File: config.mk
export PLATFORM = asap7
export DESIGN_NAME = serial_addsub_ctrl_flat
export DESIGN_NICKNAME = d
export VERILOG_FILES = /design/src/rtl/serial_addsub_ctrl_if.sv /design/src/rtl/serial_addsub_ctrl.sv /design/src/flat_wrapper.sv
export SDC_FILE = /design/constraint.sdc
export NUM_CORES = 1
export LEC_CHECK = 0
export BUFFER_PORTS_ARGS = -buffer_cell BUFx2_ASAP7_75t_R
export CAP_MARGIN = 25
export CORE_MARGIN = 1
export CORE_UTILIZATION = 35
export CORNER = BC
export CTS_BUF_LIST = BUFx16f_ASAP7_75t_R
export DETAILED_ROUTE_END_ITERATION = 8
export PLACE_DENSITY = 0.54
export SYNTH_ARGS = -nofsm -noshare
export SYNTH_HDL_FRONTEND = slang
export SYNTH_SLANG_ARGS = --single-unit
File: constraint.sdc
# times in ps, capacitances in fF
create_clock -name clk -period 160 [get_ports clk]
set_input_delay 24 -clock clk [delete_from_list [all_inputs] [get_ports clk]]
set_output_delay 24 -clock clk [all_outputs]
set_load 1 [all_outputs]
File: src/rtl/serial_addsub_ctrl_if.sv
// rtl/serial_addsub_ctrl_if.sv - request/result bundle for the bit-serial add/subtract controller
interface serial_addsub_ctrl_if #(
    parameter int N = 8
);
    logic         start;
    logic         sub;
    logic [N-1:0] a;
    logic [N-1:0] b;
    logic         busy;
    logic         done;
    logic [N-1:0] sum;
    logic         cout;
    logic         overflow;

    // Requesting unit: drives the operation, observes status and result
    modport master (
        output start, sub, a, b,
        input  busy, done, sum, cout, overflow
    );

    // Controller: accepts the operation, presents status and result
    modport slave (
        input  start, sub, a, b,
        output busy, done, sum, cout, overflow
    );
endinterface

File: src/rtl/serial_addsub_ctrl.sv
// rtl/serial_addsub_ctrl.sv - bit-serial N-bit add/subtract over one shared 1-bit full adder
module full_adder1b (
    input  logic i_a,
    input  logic i_b,
    input  logic i_cin,
    output logic o_s,
    output logic o_cout
);
    assign o_s    = i_a ^ i_b ^ i_cin;
    assign o_cout = (i_a & i_b) | (i_cin & (i_a ^ i_b));
endmodule

module serial_addsub_ctrl #(
    parameter int N = 8
) (
    input  logic                 clk,
    input  logic                 rst,
    serial_addsub_ctrl_if.slave  bus
);
    localparam int CW = (N > 2) ? $clog2(N) : 1;
    localparam logic [CW-1:0] LAST_BIT = CW'(N - 1);

    typedef enum logic [1:0] {
        S_IDLE = 2'd0,
        S_RUN  = 2'd1,
        S_DONE = 2'd2
    } state_t;

    state_t        r_state;
    state_t        w_next_state;
    logic          w_load;
    logic          w_last;

    logic [N-1:0]  r_a_sh;
    logic [N-1:0]  r_b_sh;
    logic [N-1:0]  r_sh;
    logic          r_c;
    logic [CW-1:0] r_cnt;
    logic [N-1:0]  r_sum;
    logic          r_cout;
    logic          r_ovf;

    logic          w_s;
    logic          w_fa_cout;

    // The single shared adder sees the current LSBs and the running carry
    full_adder1b u_fa (
        .i_a    (r_a_sh[0]),
        .i_b    (r_b_sh[0]),
        .i_cin  (r_c),
        .o_s    (w_s),
        .o_cout (w_fa_cout)
    );

    // State register
    always_ff @(posedge clk) begin
        if (rst) begin
            r_state <= S_IDLE;
        end else begin
            r_state <= w_next_state;
        end
    end

    // Next-state and control: start is honoured only in IDLE and DONE
    always_comb begin
        w_next_state = r_state;
        w_load       = 1'b0;
        w_last       = 1'b0;
        case (r_state)
            S_IDLE: begin
                if (bus.start) begin
                    w_load       = 1'b1;
                    w_next_state = S_RUN;
                end
            end
            S_RUN: begin
                if (r_cnt == LAST_BIT) begin
                    w_last       = 1'b1;
                    w_next_state = S_DONE;
                end
            end
            S_DONE: begin
                if (bus.start) begin
                    w_load       = 1'b1;
                    w_next_state = S_RUN;
                end else begin
                    w_next_state = S_IDLE;
                end
            end
            default: begin
                w_next_state = S_IDLE;
            end
        endcase
    end

    // Datapath: load operands (B inverted with carry-in 1 for subtract), then shift one bit per cycle
    always_ff @(posedge clk) begin
        if (rst) begin
            r_a_sh <= '0;
            r_b_sh <= '0;
            r_sh   <= '0;
            r_c    <= 1'b0;
            r_cnt  <= '0;
            r_sum  <= '0;
            r_cout <= 1'b0;
            r_ovf  <= 1'b0;
        end else if (w_load) begin
            r_a_sh <= bus.a;
            r_b_sh <= bus.sub ? ~bus.b : bus.b;
            r_c    <= bus.sub;
            r_cnt  <= '0;
            r_sh   <= '0;
        end else if (r_state == S_RUN) begin
            r_sh   <= {w_s, r_sh[N-1:1]};
            r_a_sh <= {1'b0, r_a_sh[N-1:1]};
            r_b_sh <= {1'b0, r_b_sh[N-1:1]};
            r_c    <= w_fa_cout;
            r_cnt  <= w_last ? '0 : r_cnt + CW'(1);
            if (w_last) begin
                // r_c here is the carry into the MSB
                r_sum  <= {w_s, r_sh[N-1:1]};
                r_cout <= w_fa_cout;
                r_ovf  <= r_c ^ w_fa_cout;
            end
        end
    end

    assign bus.busy     = (r_state == S_RUN);
    assign bus.done     = (r_state == S_DONE);
    assign bus.sum      = r_sum;
    assign bus.cout     = r_cout;
    assign bus.overflow = r_ovf;
endmodule

File: src/flat_wrapper.sv
// flat-port wrapper written by rule: the top's interface ports become plain ports
module serial_addsub_ctrl_flat 
#(
    parameter int N = 8
)
  (clk, rst, bus_start, bus_sub, bus_a, bus_b, bus_busy, bus_done, bus_sum, bus_cout, bus_overflow);
  serial_addsub_ctrl_if #(.N(N)) bus_i ();
  input  logic clk;
  input  logic rst;
  input wire logic [$bits(bus_i.start)-1:0] bus_start;
  input wire logic [$bits(bus_i.sub)-1:0] bus_sub;
  input wire logic [$bits(bus_i.a)-1:0] bus_a;
  input wire logic [$bits(bus_i.b)-1:0] bus_b;
  output wire logic [$bits(bus_i.busy)-1:0] bus_busy;
  output wire logic [$bits(bus_i.done)-1:0] bus_done;
  output wire logic [$bits(bus_i.sum)-1:0] bus_sum;
  output wire logic [$bits(bus_i.cout)-1:0] bus_cout;
  output wire logic [$bits(bus_i.overflow)-1:0] bus_overflow;
  assign bus_i.start = bus_start;
  assign bus_i.sub = bus_sub;
  assign bus_i.a = bus_a;
  assign bus_i.b = bus_b;
  assign bus_busy = bus_i.busy;
  assign bus_done = bus_i.done;
  assign bus_sum = bus_i.sum;
  assign bus_cout = bus_i.cout;
  assign bus_overflow = bus_i.overflow;
  serial_addsub_ctrl #(.N(N)) u_core (.clk(clk), .rst(rst), .bus(bus_i));
endmodule
File: asap7_excerpts/config.mk
# From asap7/config.mk (excerpt)
# A value set with ?= is a default, which the design's own settings replace.
export DONT_USE_CELLS          = *x1p*_ASAP7* *xp*_ASAP7*
export DONT_USE_CELLS          += SDF* ICG*
export MIN_ROUTING_LAYER       ?= M2
export MIN_CLK_ROUTING_LAYER   ?= M4
export MAX_ROUTING_LAYER       ?= M7
File: asap7_excerpts/tech.lef
# From asap7/lef/asap7_tech_1x_201209.lef (excerpt)
LAYER M1
  TYPE ROUTING ;
  DIRECTION VERTICAL ;
  PITCH 0.036 ;
  WIDTH 0.018 ;
END M1
LAYER M2
  TYPE ROUTING ;
  DIRECTION HORIZONTAL ;
  WIDTH 0.018 ;
  PITCH 0.045 0.036 ;
END M2
LAYER M3
  TYPE ROUTING ;
  DIRECTION VERTICAL ;
  PITCH 0.036 ;
  WIDTH 0.018 ;
END M3
LAYER M4
  TYPE ROUTING ;
  DIRECTION HORIZONTAL ;
  PITCH 0.048 ;
  WIDTH 0.024 ;
END M4
LAYER M5
  TYPE ROUTING ;
  DIRECTION VERTICAL ;
  PITCH 0.048 ;
  WIDTH 0.024 ;
END M5
LAYER M6
  TYPE ROUTING ;
  DIRECTION HORIZONTAL ;
  PITCH 0.064 ;
  WIDTH 0.032 ;
END M6
LAYER M7
  TYPE ROUTING ;
  DIRECTION VERTICAL ;
  PITCH 0.064 ;
  WIDTH 0.032 ;
  TYPE ROUTING ;
  DIRECTION VERTICAL ;
END M7
# From asap7/lef/asap7sc7p5t_28_R_1x_220121a.lef (excerpt)
SITE asap7sc7p5t
  CLASS CORE ;
  SIZE 0.054 BY 0.270 ;
END asap7sc7p5t
File: asap7_excerpts/setRC.tcl
# From asap7/setRC.tcl (excerpt)
# Resistance in kohm and capacitance in fF, per um of wire. Final timing uses extracted values instead.
set_layer_rc -layer M2 -resistance 4.62311E-02 -capacitance 1.84542E-01
set_layer_rc -layer M3 -resistance 3.63251E-02 -capacitance 1.53955E-01
set_layer_rc -layer M4 -resistance 2.03083E-02 -capacitance 1.89434E-01
set_layer_rc -layer M5 -resistance 1.93005E-02 -capacitance 1.71593E-01
set_layer_rc -layer M6 -resistance 1.18619E-02 -capacitance 1.76146E-01
set_layer_rc -layer M7 -resistance 1.25311E-02 -capacitance 1.47030E-01
set_wire_rc -signal -resistance 3.23151E-02 -capacitance 1.73323E-01
set_wire_rc -clock -resistance 5.13971E-02 -capacitance 1.44549E-01
File: asap7_excerpts/cells.lib
/* Parts of the Liberty data used for synthesis and timing (excerpt, values as in the source). It
   holds, for a selection of cell families, the type with the most total area after synthesis of run
   1. It also covers part of the worst setup path after layout of run 1. Some of that path's arcs
   have their delay table, with only the index points near the path's slews and loads. All files
   have the units and conditions of the first. Everything else is left out. */
/* asap7/lib/NLDM/asap7sc7p5t_AO_RVT_FF_nldm_211120.lib.gz */
library (asap7sc7p5t_AO_RVT_FF_nldm_211120) {
  delay_model : table_lookup;
  capacitive_load_unit (1,ff);
  leakage_power_unit : "1pW";
  time_unit : "1ps";
  voltage_unit : "1V";
  input_threshold_pct_fall : 50;
  input_threshold_pct_rise : 50;
  nom_temperature : 0;
  nom_voltage : 0.77;
  output_threshold_pct_fall : 50;
  output_threshold_pct_rise : 50;
  slew_lower_threshold_pct_fall : 10;
  slew_lower_threshold_pct_rise : 10;
  slew_upper_threshold_pct_fall : 90;
  slew_upper_threshold_pct_rise : 90;
  operating_conditions (PVT_0P77V_0C) {
    process : 1;
    temperature : 0;
    voltage : 0.77;
  }
  cell (AOI211x1_ASAP7_75t_R) {
    area : 0.17496;
    leakage_power () {
      value : 49.4074;
    }
    pin (Y) {
      direction : output;
      function : "(!A1 * !B * !C) + (!A2 * !B * !C)";
      max_capacitance : 46.08;
    }
    pin (A1) {
      direction : input;
      capacitance : 0.91577;
      rise_capacitance : 0.9071;
      fall_capacitance : 0.91577;
    }
    pin (A2) {
      direction : input;
      capacitance : 0.997;
      rise_capacitance : 0.981187;
      fall_capacitance : 0.997;
    }
    pin (B) {
      direction : input;
      capacitance : 0.975073;
      rise_capacitance : 0.958762;
      fall_capacitance : 0.975073;
    }
    pin (C) {
      direction : input;
      capacitance : 1.05968;
      rise_capacitance : 1.05968;
      fall_capacitance : 1.05803;
    }
  }
}
/* asap7/lib/NLDM/asap7sc7p5t_INVBUF_RVT_FF_nldm_220122.lib.gz */
library (asap7sc7p5t_INVBUF_RVT_FF_nldm_211120) {
  lu_table_template (delay_template_7x7_x1) {
    variable_1 : input_net_transition;
    variable_2 : total_output_net_capacitance;
  }
  cell (BUFx2_ASAP7_75t_R) {
    area : 0.0729;
    leakage_power () {
      value : 86.9786;
    }
    pin (Y) {
      direction : output;
      function : "A";
      max_capacitance : 92.16;
      timing () {
        related_pin : "A";
        timing_sense : positive_unate;
        timing_type : combinational;
        cell_fall (delay_template_7x7_x1) {
          index_1 ("5, 10, 20");
          index_2 ("1.44, 2.88");
          values ( \
            "13.3951, 15.6055", \
            "15.033, 17.2451", \
            "18.1586, 20.3794" \
          );
        }
      }
    }
    pin (A) {
      direction : input;
      capacitance : 0.577042;
      rise_capacitance : 0.577042;
      fall_capacitance : 0.576706;
    }
  }
  cell (BUFx3_ASAP7_75t_R) {
    area : 0.08748;
    pin (Y) {
      direction : output;
      function : "A";
      max_capacitance : 92.16;
      timing () {
        related_pin : "A";
        timing_sense : positive_unate;
        timing_type : combinational;
        cell_fall (delay_template_7x7_x1) {
          index_1 ("10, 20, 40");
          index_2 ("1.44, 2.88, 5.76");
          values ( \
            "13.7892, 15.4008, 18.1104", \
            "16.8735, 18.4813, 21.196", \
            "21.4569, 23.1935, 26.0286" \
          );
        }
      }
    }
    pin (A) {
      direction : input;
      capacitance : 0.693513;
      rise_capacitance : 0.693366;
      fall_capacitance : 0.693513;
    }
  }
  cell (INVx1_ASAP7_75t_R) {
    area : 0.04374;
    leakage_power () {
      value : 32.6162;
    }
    pin (Y) {
      direction : output;
      function : "!A";
      max_capacitance : 46.08;
    }
    pin (A) {
      direction : input;
      capacitance : 0.683716;
      rise_capacitance : 0.683678;
      fall_capacitance : 0.683716;
    }
  }
  cell (INVx2_ASAP7_75t_R) {
    area : 0.05832;
    pin (Y) {
      direction : output;
      function : "!A";
      max_capacitance : 92.16;
      timing () {
        related_pin : "A";
        timing_sense : negative_unate;
        timing_type : combinational;
        cell_fall (delay_template_7x7_x1) {
          index_1 ("10, 20");
          index_2 ("1.44, 2.88");
          values ( \
            "5.5889, 7.70026", \
            "7.02784, 9.84565" \
          );
        }
      }
    }
    pin (A) {
      direction : input;
      capacitance : 1.32045;
      rise_capacitance : 1.31949;
      fall_capacitance : 1.32045;
    }
  }
}
/* asap7/lib/NLDM/asap7sc7p5t_SIMPLE_RVT_FF_nldm_211120.lib.gz */
library (asap7sc7p5t_SIMPLE_RVT_FF_nldm_250407) {
  lu_table_template (delay_template_7x7) {
    variable_1 : input_net_transition;
    variable_2 : total_output_net_capacitance;
  }
  cell (AND3x1_ASAP7_75t_R) {
    area : 0.08748;
    cell_leakage_power : 64.4823;
    leakage_power () {
      value : 64.4823;
    }
    pin (Y) {
      direction : output;
      function : "(A * B * C)";
      max_capacitance : 46.08;
    }
    pin (A) {
      direction : input;
      capacitance : 0.653322;
      rise_capacitance : 0.652422;
      fall_capacitance : 0.653322;
    }
    pin (B) {
      direction : input;
      capacitance : 0.612447;
      rise_capacitance : 0.612447;
      fall_capacitance : 0.601276;
    }
    pin (C) {
      direction : input;
      capacitance : 0.645417;
      rise_capacitance : 0.645417;
      fall_capacitance : 0.633478;
    }
  }
  cell (NAND2x2_ASAP7_75t_R) {
    area : 0.1458;
    pin (Y) {
      direction : output;
      function : "(!A) + (!B)";
      max_capacitance : 92.16;
      timing () {
        related_pin : "B";
        timing_sense : negative_unate;
        timing_type : combinational;
        cell_rise (delay_template_7x7) {
          index_1 ("10, 20, 40");
          index_2 ("2.88, 5.76, 11.52");
          values ( \
            "10.0419, 14.0515, 21.8378", \
            "12.9648, 17.418, 25.23", \
            "17.103, 22.9483, 32.1045" \
          );
        }
      }
    }
    pin (A) {
      direction : input;
      capacitance : 2.09909;
      rise_capacitance : 2.09909;
      fall_capacitance : 2.03619;
    }
    pin (B) {
      direction : input;
      capacitance : 2.22176;
      rise_capacitance : 2.21795;
      fall_capacitance : 2.22176;
    }
  }
}
/* asap7/lib/NLDM/asap7sc7p5t_SEQ_RVT_FF_nldm_220123.lib */
library (asap7sc7p5t_SEQ_RVT_FF_nldm_220123) {
  lu_table_template (delay_template_7x7) {
    variable_1 : input_net_transition;
    variable_2 : total_output_net_capacitance;
  }
  cell (DFFHQNx1_ASAP7_75t_R) {
    area : 0.2916;
    leakage_power () {
      value : 150.698;
    }
    pin (QN) {
      direction : output;
      function : "IQN";
      max_capacitance : 46.08;
      timing () {
        related_pin : "CLK";
        timing_sense : non_unate;
        timing_type : rising_edge;
        cell_fall (delay_template_7x7) {
          index_1 ("5, 10");
          index_2 ("2.88, 5.76");
          values ( \
            "41.5655, 50.4255", \
            "43.095, 51.954" \
          );
        }
      }
    }
    pin (CLK) {
      direction : input;
      capacitance : 0.52201;
      rise_capacitance : 0.517449;
      fall_capacitance : 0.52201;
    }
    pin (D) {
      direction : input;
      capacitance : 0.62135;
      rise_capacitance : 0.62135;
      fall_capacitance : 0.619256;
    }
    ff (IQN,IQNN) {
      clocked_on : "CLK";
      next_state : "!D";
    }
  }
}
# Word level (Yosys, flattened, before mapping)

Cells that the tools add are included.

Eq/ne operators: 5
$lt $le $gt $ge: 0
Bitwise operators: 8
Multiplexer cells: 16
Multipliers: 0
Divide/modulo/power cells: 0
Shifts and indexed selects: 0
Add/subtract/negate cells: 1
Reductions and logical operators: 6

Operator list:

| operator                                                              | number |
|---|---|
| 8-bit 2-to-1 mux                                                      | 5 |
| 8-bit NOT                                                             | 1 |
| 1-bit 2-to-1 mux                                                      | 7 |
| 2-bit one-hot mux with 3 select lines                                 | 1 |
| 2-bit 2-to-1 mux                                                      | 2 |
| 2-bit OR reduction                                                    | 2 |
| 3-bit by 1-bit adder with 3-bit output, second input constant         | 1 |
| 3-bit equality test, second input constant                            | 1 |
| 3-bit 2-to-1 mux                                                      | 1 |
| 3-bit AND reduction                                                   | 1 |
| 1-bit XOR                                                             | 3 |
| 1-bit AND                                                             | 2 |
| 2-bit by 1-bit equality test with 1-bit output, second input constant | 1 |
| 2-bit equality test, second input constant                            | 1 |
| 2-bit zero test                                                       | 1 |
| 2-bit by 1-bit != test with 1-bit output, second input constant       | 1 |
| 2-bit != test, second input constant                                  | 1 |
| 2-bit AND reduction                                                   | 1 |
| 2-bit nonzero test                                                    | 1 |
| 1-bit NOT                                                             | 1 |
| 1-bit bitwise OR                                                      | 1 |

Bits of input ports: 20
Memories kept: 0
Flip-flop bits (word level): 40
Word-level logic and storage cells: 45
Bits in read-only memories: 0
Latch bits: 0
Memory bits (writable): 0

# Longest topological paths before layout

Gate-level depths: netlist of run 1.

Word-level depth: 5
Mapped depth: 5

# Cells and area by module

Synthesis of run 1 repeated with hierarchy kept, for this count alone.

Cells, all modules: 205
Area, all modules: 28.504 um^2

Modules (own cells, without submodules):

| module             | cells an instance | area each (um^2) | sequential area each (um^2) | times used |
|---|---|---|---|---|
| serial_addsub_ctrl | 202               | 28.154           | 11.372                      | 1 |
| full_adder1b       | 3                 | 0.350            | 0.000                       | 1 |

# Worst setup path before layout of run 1

No wires, ideal clock.

Path kind: register -> register
From: register u_core.r_c
To: register u_core.r_ovf, in the netlist u_core.bus.overflow
Path slack: 14.9 ps
Data arrival time: 132.3 ps
Stages on the path, launching flop included: 6
Buffers on the path: 0
Clock period less this slack: 145.1 ps
Setup time: 12.7 ps
Cell sequence: DFFHQNx1 > INVx1 > FAx1 > XNOR2x2 > AND4x1 > AOI211x1

Word-level cells in the longest chain between the ends: 3

RTL lines:

| what                   | RTL line                  | RTL |
|---|---|---|
| start, declared        | serial_addsub_ctrl.sv:37  | `logic r_c;` |
| start signal, assigned | serial_addsub_ctrl.sv:110 | `r_c <= bus.sub;` |
| start signal, assigned | serial_addsub_ctrl.sv:117 | `r_c <= w_fa_cout;` |
| 1-bit AND              | serial_addsub_ctrl.sv:10  | `assign o_cout = (i_a & i_b) \| (i_cin & (i_a ^ i_b));` |
| 1-bit bitwise OR       | serial_addsub_ctrl.sv:10  |  |
| 1-bit XOR (*)          | serial_addsub_ctrl.sv:123 | `r_ovf <= r_c ^ w_fa_cout;` |
| end signal, assigned   | serial_addsub_ctrl.sv:123 |  |
| end, declared          | serial_addsub_ctrl.sv:41  | `logic r_ovf;` |

Mark *: on every way between the ends. The rest lies on a longest branch, timed or not.
A chain may end at the register's enable or synchronous reset.

# Final worst setup path of run 1

From: register u_core.r_state[1]
To: output port bus_busy

Word-level cells in the longest chain between the ends: 1

RTL lines:

| what                                           | RTL line                  | RTL |
|---|---|---|
| start, declared                                | serial_addsub_ctrl.sv:29  | `state_t r_state;` |
| start signal, assigned                         | serial_addsub_ctrl.sv:60  | `r_state <= w_next_state;` |
| 2-bit by 1-bit equality test with 1-bit output | serial_addsub_ctrl.sv:128 | `assign bus.busy = (r_state == S_RUN);` |
| end, declared                                  | flat_wrapper.sv:14        | `output wire logic [$bits(bus_i.busy)-1:0] bus_busy;` |

Every way passes these cells.

# Cells and area after synthesis of run 1, for the excerpt's cell types

Instances and area:

| cell type                     | number | area of all instances (um^2) |
|---|---|---|
| DFFHQNx1                      | 39     | 11.372 |
| AOI211x1                      | 24     | 4.199 |
| INVx1                         | 31     | 1.356 |
| BUFx2                         | 18     | 1.312 |
| AND3x1                        | 13     | 1.137 |
| BUFx3                         | 1      | 0.087 |
| INVx2                         | 1      | 0.058 |
| types not in the excerpt (21) | 78     | 9.083 |
| all cells                     | 205    | 28.606 |

# Worst setup path after layout of run 1, arc by arc

Loads are pin plus wire capacitance. Wire resistance can move a delay away from a plain table lookup.

Path kind: register -> output
Launch clock arrival: 31.2 ps

Arc by arc:

| cell type | pins      | transitions  | wire delay to the input (ps) | slew at the input (ps) | fanout | load capacitance (fF) | arc delay (ps) |
|---|---|---|---|---|---|---|---|
| DFFHQNx1  | CLK to QN | rise to fall | 0.0                          | 8.1                    | 3      | 4.19                  | 46.4 |
| BUFx3     | A to Y    | fall to fall | 0.3                          | 32.3                   | 2      | 3.42                  | 21.8 |
| NAND2x2   | B to Y    | fall to rise | 0.4                          | 10.2                   | 3      | 2.98                  | 10.1 |
| INVx2     | A to Y    | rise to fall | 0.3                          | 18.0                   | 2      | 1.33                  | 6.5 |
| BUFx2     | A to Y    | fall to fall | 0.0                          | 7.5                    | 1      | 1.16                  | 13.8 |

Data arrival time: 130.9 ps
Required time: 136.0 ps
Path slack: 5.1 ps

==> metrics.txt, run 1 <==
largest net degree at the start of global routing 29; most frequent cell after synthesis DFFHQNx1; layout cell share with drive strength beyond 1 38.4%; row cnt 33; Syn Inst Count 205; total track usage 5.61%; Max Cap Viol 0; asr flop ratio synth 0%; Synth area leaders DFFHQNx1 (40%), AOI211x1 (15%), AO32x1 (5.7%); CTS tree done; peak supply drop 0.00755 V; Fmax 6.46 GHz; WL per Instance 1.73 um; synth cell count leaders DFFHQNx1 (39), INVx1 (31), AOI211x1 (24), BUFx2 (18), AO32x1 (14); TritonCTS Buffers 5; grt M4 use 1.94%; chip width 11.0 um; FF+latch count, synth 39; cell taking the most area after synthesis DFFHQNx1; final wirelength 533 um; area delta synth->final 22.3%; GRT overflow 0; most used routing layer in global routing M2; I/O Pins 32; syn nets 226; Least-Margin Pin Slew 65.7 ps; Vias/cell 6.26; critical path fanouts, max 3; post-synthesis compound-gate area fraction 30.2%; Root Buffer Master BUFx16f; Fin. Hold Viols 0; Max clock buf depth 2; Setup Viol. Count Final 0; count of yosys warnings during synthesis 1; crit start category register; first-pass GRT wire length 890 um; simple-gate portion of the synthesized area 13.1%; hold crit path type primary input to register; synth unique cells 28; clock sink total 39; Leak Pwr 20.8 nW; finished layout cell area 35.0 um^2; Worst EP arrival 131 ps; fin crit share 96.8%; WS Path Type register to output port; post-route ant nets 0; # nets final 262; post-DP HPWL 359 um; I/O Buffers 31; DRC 0; XOR/XNOR share of the synthesized area 5.05%; H-tree lvl count 2; M3 GRT Util 10.3%; vias 1,928; Die Y 11.0 um; capturing element type of the critical path output port; final core utilization 43.8%; Post-Syn Area per Cell 0.140 um^2; PD cells 28,700 mW/mm^2; Slew headroom 79.5%; data required time of the critical path 136 ps; Post-synth top flop DFFHQNx1; Placer Congestion 0.499; worst skew pair latency 32 ps; critical path, cell by cell BUFx3 > NAND2x2 > INVx2 > BUFx2; first-pass iteration count of the detailed router 3; max-slew violation count 0; Iteration-0 DRC Markers 64; adder-cell share of the synthesized area 0.714%; vias in the first global route 1,936; largest family of logic cells by synthesized area compound AO/OA/AOI/OAI gates; Die ar. 122 um^2; CP max-delay cell DFFHQNx1; synthesized cell area 28.6 um^2; Core Footprint 79.9 um^2; n_diodes 0; M2 Usage GRT 13.4%; post-synth top area share 39.8%; clk_skew 1.85 ps; Placed Area 32.3 um^2; status finished, final reports clean; RSZ-0062 raised after global routing yes; Seq/Total Area, Yosys 39.8%; clock slew at reported path FFs 8 ps; Starting Density 35.8%; Tmin final 155 ps; peak per-stage delay on the critical path 46 ps
==> through the flow <==
step / power, mW / hold slack (ps) / setup slack, ps / setup TNS, ps / std cells
2_1_floorplan: 0.536 / 38.2 / 14.9 / 0 / 205
3_3_place_gp: 0.561 / 39.9 / 12.4 / 0 / 293
3_5_place_dp: 0.560 / 40.1 / 11.4 / 0 / 293
4_1_cts: 1.01 / 18.5 / 0.0192 / 0 / 304
5_1_grt: 1.03 / 18.1 / -0.0767 / -0.0767 / 308
6_report: 1.01 / 18.5 / 5.15 / 0 / 308
==> timing repair <==
action / CTS / global route
cloned: 0 / 0
resized for setup: 3 / 4
setup buffers: 3 / 4
setup endpoints to repair: 2 / 10
hold buffers: 0 / 0
==> sequential cells by signal (all words and copies together) (netlist names), 2 cells and up <==
name	cells
u_core.r_a_sh	8
u_core.r_sh	7
u_core.bus.sum	8
u_core.r_b_sh	8
u_core.r_cnt	3
u_core.r_state	2
==> area by class of cell <==
cell class                      count  area, um^2
Inverter                           33        1.50
Clock buffer                        5        1.60
Tap cell                           66        1.92
Multi-Input combinational cell    112        14.2
Timing Repair Buffer               50        4.23
Sequential cell                    39        11.4
Fill cell                         419        44.9
Clock inverter                      3       0.190
==> worst max-delay path, delay by kind of cell, from the launching register on <==
family        cells  cell delay, ps
flops             1              46
simple gates      1              10
buf+inv           3              42
==> cell families (layout without fill, tap and decap cells) <==
group,after synthesis,in the layout
DFF,39,39
AOI/OAI and AO/OA,62,62
xor gates and xnor gates,9,9
buffers and inverters,54,91
adders and majority gates,1,1
and+or+nand+nor,40,40
==> path summary, 6_finish.rpt <==
kind / slack [ps] / start / to / depth (start not counted)
setup reg to reg: 6 / u_core.r_state[1] / u_core.bus.sum[3] / 5
hold / removal: 18 / rst / u_core.r_state[0] / 3
hold reg to reg: 40 / u_core.r_sh[1] / u_core.r_sh[1] / 1
setup / recovery: 5 / u_core.r_state[1] / bus_busy / 4
==> power breakdown <==
part,internal (mW),switching [mW],leakage (nW)
Combinational,0.0745,0.0704,12.7
Sequential,0.399,0.0122,6.36
Clock,0.291,0.158,1.74
Total,0.765,0.240,20.8
==> layer usage <==
metal | routed length (um) | share of wire [%]
M4 | 25 | 4.7
M7 | 0 | 0
M5 | 20 | 3.8
M2 | 246 | 46
M6 | 0 | 0
M3 | 240 | 45
==> cell usage in the layout, fill, tap and decap left out, types with 3 or more instances in the layout <==
master / netlist / layout
OA21x2: 8 / 8
INVx1: 31 / 31
BUFx6f: 2 / 5
AOI211x1: 24 / 24
AO32x1: 14 / 14
AND4x1: 10 / 10
OR3x1: 4 / 4
AND2x2: 6 / 5
BUFx3: 1 / 15
INVx2: 1 / 3
AO21x1: 4 / 4
BUFx16f: 0 / 5
BUFx2: 18 / 30
XOR2x2: 6 / 6
NOR2x1: 3 / 3
XNOR2x2: 3 / 3
OA211x2: 7 / 7
DFFHQNx1: 39 / 39
AND3x1: 13 / 13
No activity file was read; power rests on OpenSTA's default activity.
==> run 2, diff against run 1 <==
- MAX_ROUTING_LAYER: not set -> M5
==> metrics.txt, run 2 (same netlist as run 1, synthesis figures left out) <==
Die ar. 122 um^2; clk_skew 2.05 ps; clock slew at reported path FFs 9 ps; total track usage 7.24%; Leak Pwr 20.0 nW; M3 Wirelength 241 um; WL M2 242 um; Total Power 996 uW; largest net degree at the start of global routing 29; vias 1,939; critical path fanouts, max 4; capturing element type of the critical path output port; chip width 11.0 um; Max Cap Viol 0; Max clock buf depth 2; Slew headroom 78.9%; post-DP HPWL 359 um; fin crit share 98.4%; Root Buffer Master BUFx16f; Fmax 6.35 GHz; CP bufs+invs 3; hold crit path type primary input to register; Die Y 11.0 um; CP delay by family, top flip-flops; placed insts 293; I/O Buffers 31; count of non-filler cells in the finished layout 304; fillers 418; peak supply drop 0.00788 V; WS Path Type register to output port; post-route ant nets 0; critical path, cell by cell INVx1 > NAND2x1 > INVx2 > BUFx2; worst reg-to-reg path cell count 5; Tmin final 157 ps; WL per Instance 1.74 um; row cnt 33; data required time of the critical path 136 ps; Iteration-0 DRC Markers 56; DRC 0; crit start category register; most frequent cells in the layout DFFHQNx1 (39), INVx1 (33), BUFx2 (31); final wirelength 529 um; Worst Hold Path Cells 3; GRT overflow 0; Setup Viol. Count Final 0; commonest non-fill, non-tap cell in the layout DFFHQNx1; Fin. Hold Viols 0; RSZ-0062 raised after global routing yes; clock sink total 39; area delta synth->final 20.1%; first-pass iteration count of the detailed router 4; n_diodes 0; CP max-delay cell DFFHQNx1; Critical Path Stages 4; Placer Congestion 0.522; vias in the first global route 1,832; max-slew violation count 0; WL M4 25 um; # nets final 258; H-tree lvl count 2; hold buffers post-CTS 0; Core Footprint 79.9 um^2; peak per-stage delay on the critical path 45 ps; I/O Pins 32; status finished, final reports clean; CTS tree done; TritonCTS Buffers 5; worst skew pair latency 32 ps; Starting Density 35.8%; layout cell share with drive strength beyond 1 36.1%; Worst EP arrival 133 ps; Least-Margin Pin Slew 67.5 ps; PD cells 29,000 mW/mm^2; Vias/cell 6.38; first-pass GRT wire length 878 um
-- run 2: area by class of cell --
class / count / area, um^2 / area share, %
Clock buffer: 5 / 1.60 / 4.67
Clock inverter: 3 / 0.146 / 0.424
Inverter: 33 / 1.52 / 4.41
Multi-Input combinational cell: 112 / 14.0 / 40.9
Sequential cell: 39 / 11.4 / 33.1
Tap cell: 66 / 1.92 / 5.60
Timing Repair Buffer: 46 / 3.75 / 10.9
-- run 2: final timing paths --
| kind | startpoint | endpoint | slack, ps |
|---|---|---|---|
| worst min register to register | u_core.r_sh[1] | u_core.r_sh[1] | 40 |
| worst max register to register | u_core.r_state[0] | u_core.r_a_sh[1] | 4 |
| worst max-delay path | u_core.r_state[0] | bus_busy | 3 |
| worst min-delay path | bus_a[6] | u_core.r_a_sh[6] | 19 |
-- run 2: worst min-delay path: stages --
cell,delay (ps)
BUFx2,10
AND2x2,14
AO32x1,13
-- run 2: metrics by stage --
stage | utilization (%) | instance area [um^2] | setup TNS, ps | hold WS, ps | setup WS [ps]
after global placement | 40.5 | 32.3 | 0 | 39.8 | 12.4
after floorplan | - | 28.6 | 0 | 38.2 | 14.9
after detailed placement | 40.5 | 32.3 | 0 | 39.5 | 10.7
final | 43.0 | 34.4 | 0 | 19.0 | 2.53
after CTS | 42.9 | 34.2 | 0 | 18.1 | 2.05
after global routing | 43.0 | 34.4 | -2.44 | 18.1 | -2.44
-- run 2: repair_timing --
item | 4_1_cts | 5_1_grt
setup buffers | 3 | 1
pin swaps | 1 | 0
resized for setup | 0 | 1
endpoints found under the setup margin | 2 | 2
-- run 2: routing by layer --
layer	share of wire, %	track usage, %	up-vias
M1	-	-	788
M2	46	13.3	1064
M3	46	9.91	65
M4	4.7	2.10	22
M5	3.6	2.05	0
M6	0	-	0
M7	0	-	-
-- run 2: power by group --
group	switching, mW	internal [mW]
logic	0.0693	0.0741
clock network	0.151	0.289
registers	0.0127	0.400
==> run 3, diff against run 2 <==
- CORE_MARGIN: 1 -> not set
- PLACE_DENSITY: 0.54 -> 0.56
- clock period: 160 -> 140 ps (I/O delays scaled with it)
==> metrics.txt, run 3 (same netlist as run 1, synthesis figures left out) <==
status finished, violations left; failing checks setup timing; Hold Startpoint rst; Leak Pwr 23.1 nW; Fin. Hold Viols 0; final core utilization 46.1%; # nets final 277; commonest non-fill, non-tap cell in the layout DFFHQNx1; capturing element type of the critical path register; final wirelength 542 um; Slew headroom 80.3%; first-pass GRT wire length 912 um; finished layout cell area 36.8 um^2; peak supply drop 0.0102 V; Root Buffer Master BUFx16f; n_diodes 0; Vias/cell 6.02; CP bufs+invs 4; CTS tree done; Total Neg Setup Slack -171 ps; Critical path origin u_core.r_state[0]; post-route ant nets 0; Iteration-0 DRC Markers 44; max-slew violation count 0; first-pass iteration count of the detailed router 4; layout cell share with drive strength beyond 1 43.4%; Placer Congestion 0.512; Fmax 6.57 GHz; fillers 411; crit start category register; Placed Area 33.1 um^2; cell-internal power 888 uW; total track usage 7.58%; Least-Margin Pin Slew 62.9 ps; chip width 11.0 um; power share of the clock group 43.2%; clock sink total 39; Hold WS 12.2 ps; combinational share of power 16.1%; area delta synth->final 28.7%; M3 Wirelength 259 um; row cnt 33; data required time of the critical path 166 ps; GRT overflow 0; hold crit path type primary input to register; RSZ-0062 raised after global routing yes; Max Cap Viol 0; worst skew pair latency 31 ps; Worst EP arrival 178 ps; WL M2 244 um; WL M4 19 um; clk_skew 1.82 ps; Max clock buf depth 2; Starting Density 35.8%; TritonCTS Buffers 5; critical path fanouts, max 7; Core Footprint 79.9 um^2; switching share of total power 23.4%; pre-CTS WS -8.22 ps; WS Path Type register to register; clock slew at reported path FFs 8 ps; most frequent cells in the layout DFFHQNx1 (38), BUFx2 (30), INVx1 (29); Die ar. 122 um^2; fin crit share 109%; largest net degree at the start of global routing 28; peak per-stage delay on the critical path 42 ps; I/O Buffers 31; I/O Pins 32; post-DP HPWL 376 um; vias 1,937; Crit path top cell by count BUFx3; Seq pwr share 40.7%; vias in the first global route 1,960; PD cells 31,500 mW/mm^2; Setup Viol. Count Final 29; WL per Instance 1.68 um; NetSw 271 uW; Tmin final 152 ps; Final Worst Setup Slack -12.2 ps; DRC 0; CP max-delay cell DFFHQNx1; CP delay by family, top buffers and inverters; critical path, cell by cell BUFx3 > BUFx6f > BUFx3 > BUFx3 > OA211x2 > OA21x2; Die Y 11.0 um; H-tree lvl count 2; Worst R2R Start u_core.r_state[0]
## run 3: changes by cell type in the layout (fill, tap and decap cells not counted)
| cell | previous run | this run |
|---|---|---|
| BUFx3 | 12 | 22 |
| BUFx6f | 3 | 12 |
| INVx1 | 33 | 29 |
| INVx2 | 2 | 5 |
| AND2x2 | 6 | 4 |
| AND2x4 | 0 | 2 |
| NAND2x1 | 2 | 0 |
| NAND2x2 | 0 | 2 |
| BUFx2 | 31 | 30 |
| BUFx4f | 0 | 1 |
| DFFHQNx1 | 39 | 38 |
| DFFHQNx2 | 0 | 1 |
| INVx4 | 0 | 1 |
| INVx5 | 1 | 0 |
## run 3: power by group through the flow
stage | clock network [mW] | logic, mW | registers [mW]
2_1_floorplan | 0 | 0.135 | 0.478
3_3_place_gp | 0 | 0.170 | 0.481
3_5_place_dp | 0 | 0.170 | 0.481
4_1_cts | 0.506 | 0.185 | 0.472
5_1_grt | 0.517 | 0.195 | 0.472
6_report | 0.500 | 0.187 | 0.472
## run 3: worst paths after layout
check,to,slack (ps),depth (start not counted)
max,u_core.r_b_sh[0],-12,6
min,u_core.r_state[0],12,3
max reg2reg,u_core.r_b_sh[0],-12,6
min reg2reg,u_core.r_a_sh[2],40,1
## run 3: worst min-delay path, delay by kind of cell
| family | cells | cell delay, ps |
|---|---|---|
| buffers and inverters | 2 | 26 |
| AOI/OAI and AO/OA | 1 | 7 |
## run 3: layout make-up
| cell class | count | area [um^2] | share of cell area [%] |
|---|---|---|---|
| multi-input combinational | 112 | 14.3 | 38.8 |
| timing repair buffer | 65 | 5.98 | 16.2 |
| sequential | 39 | 11.4 | 30.9 |
| clock inverter | 2 | 0.117 | 0.317 |
| inverter | 33 | 1.53 | 4.16 |
| tap | 66 | 1.92 | 5.23 |
| clock buffer | 5 | 1.60 | 4.36 |
## run 3: timing repair
item | in CTS | in global routing
setup buffers | 11 | 1
hold buffers | 1 | 0
pin swaps | 7 | 7
gates cloned | 1 | 0
endpoints found under the hold margin | 1 | 0
endpoints found under the setup margin | 24 | 34
gates resized for setup | 18 | 3
## run 3: metrics by stage
stage                     cells  total power, mW
final                       322             1.16
after global routing        322             1.18
after CTS                   321             1.16
after detailed placement    301            0.651
after global placement      301            0.651
after floorplan             205            0.614
## run 3: routing by layer
layer	track usage, %	part of all wire [%]	vias up
M5	2.15	3.3	0
M6	-	0	0
M1	-	-	825
M7	-	0	-
M2	13.7	45	1033
M4	1.64	3.5	26
M3	11.0	48	53
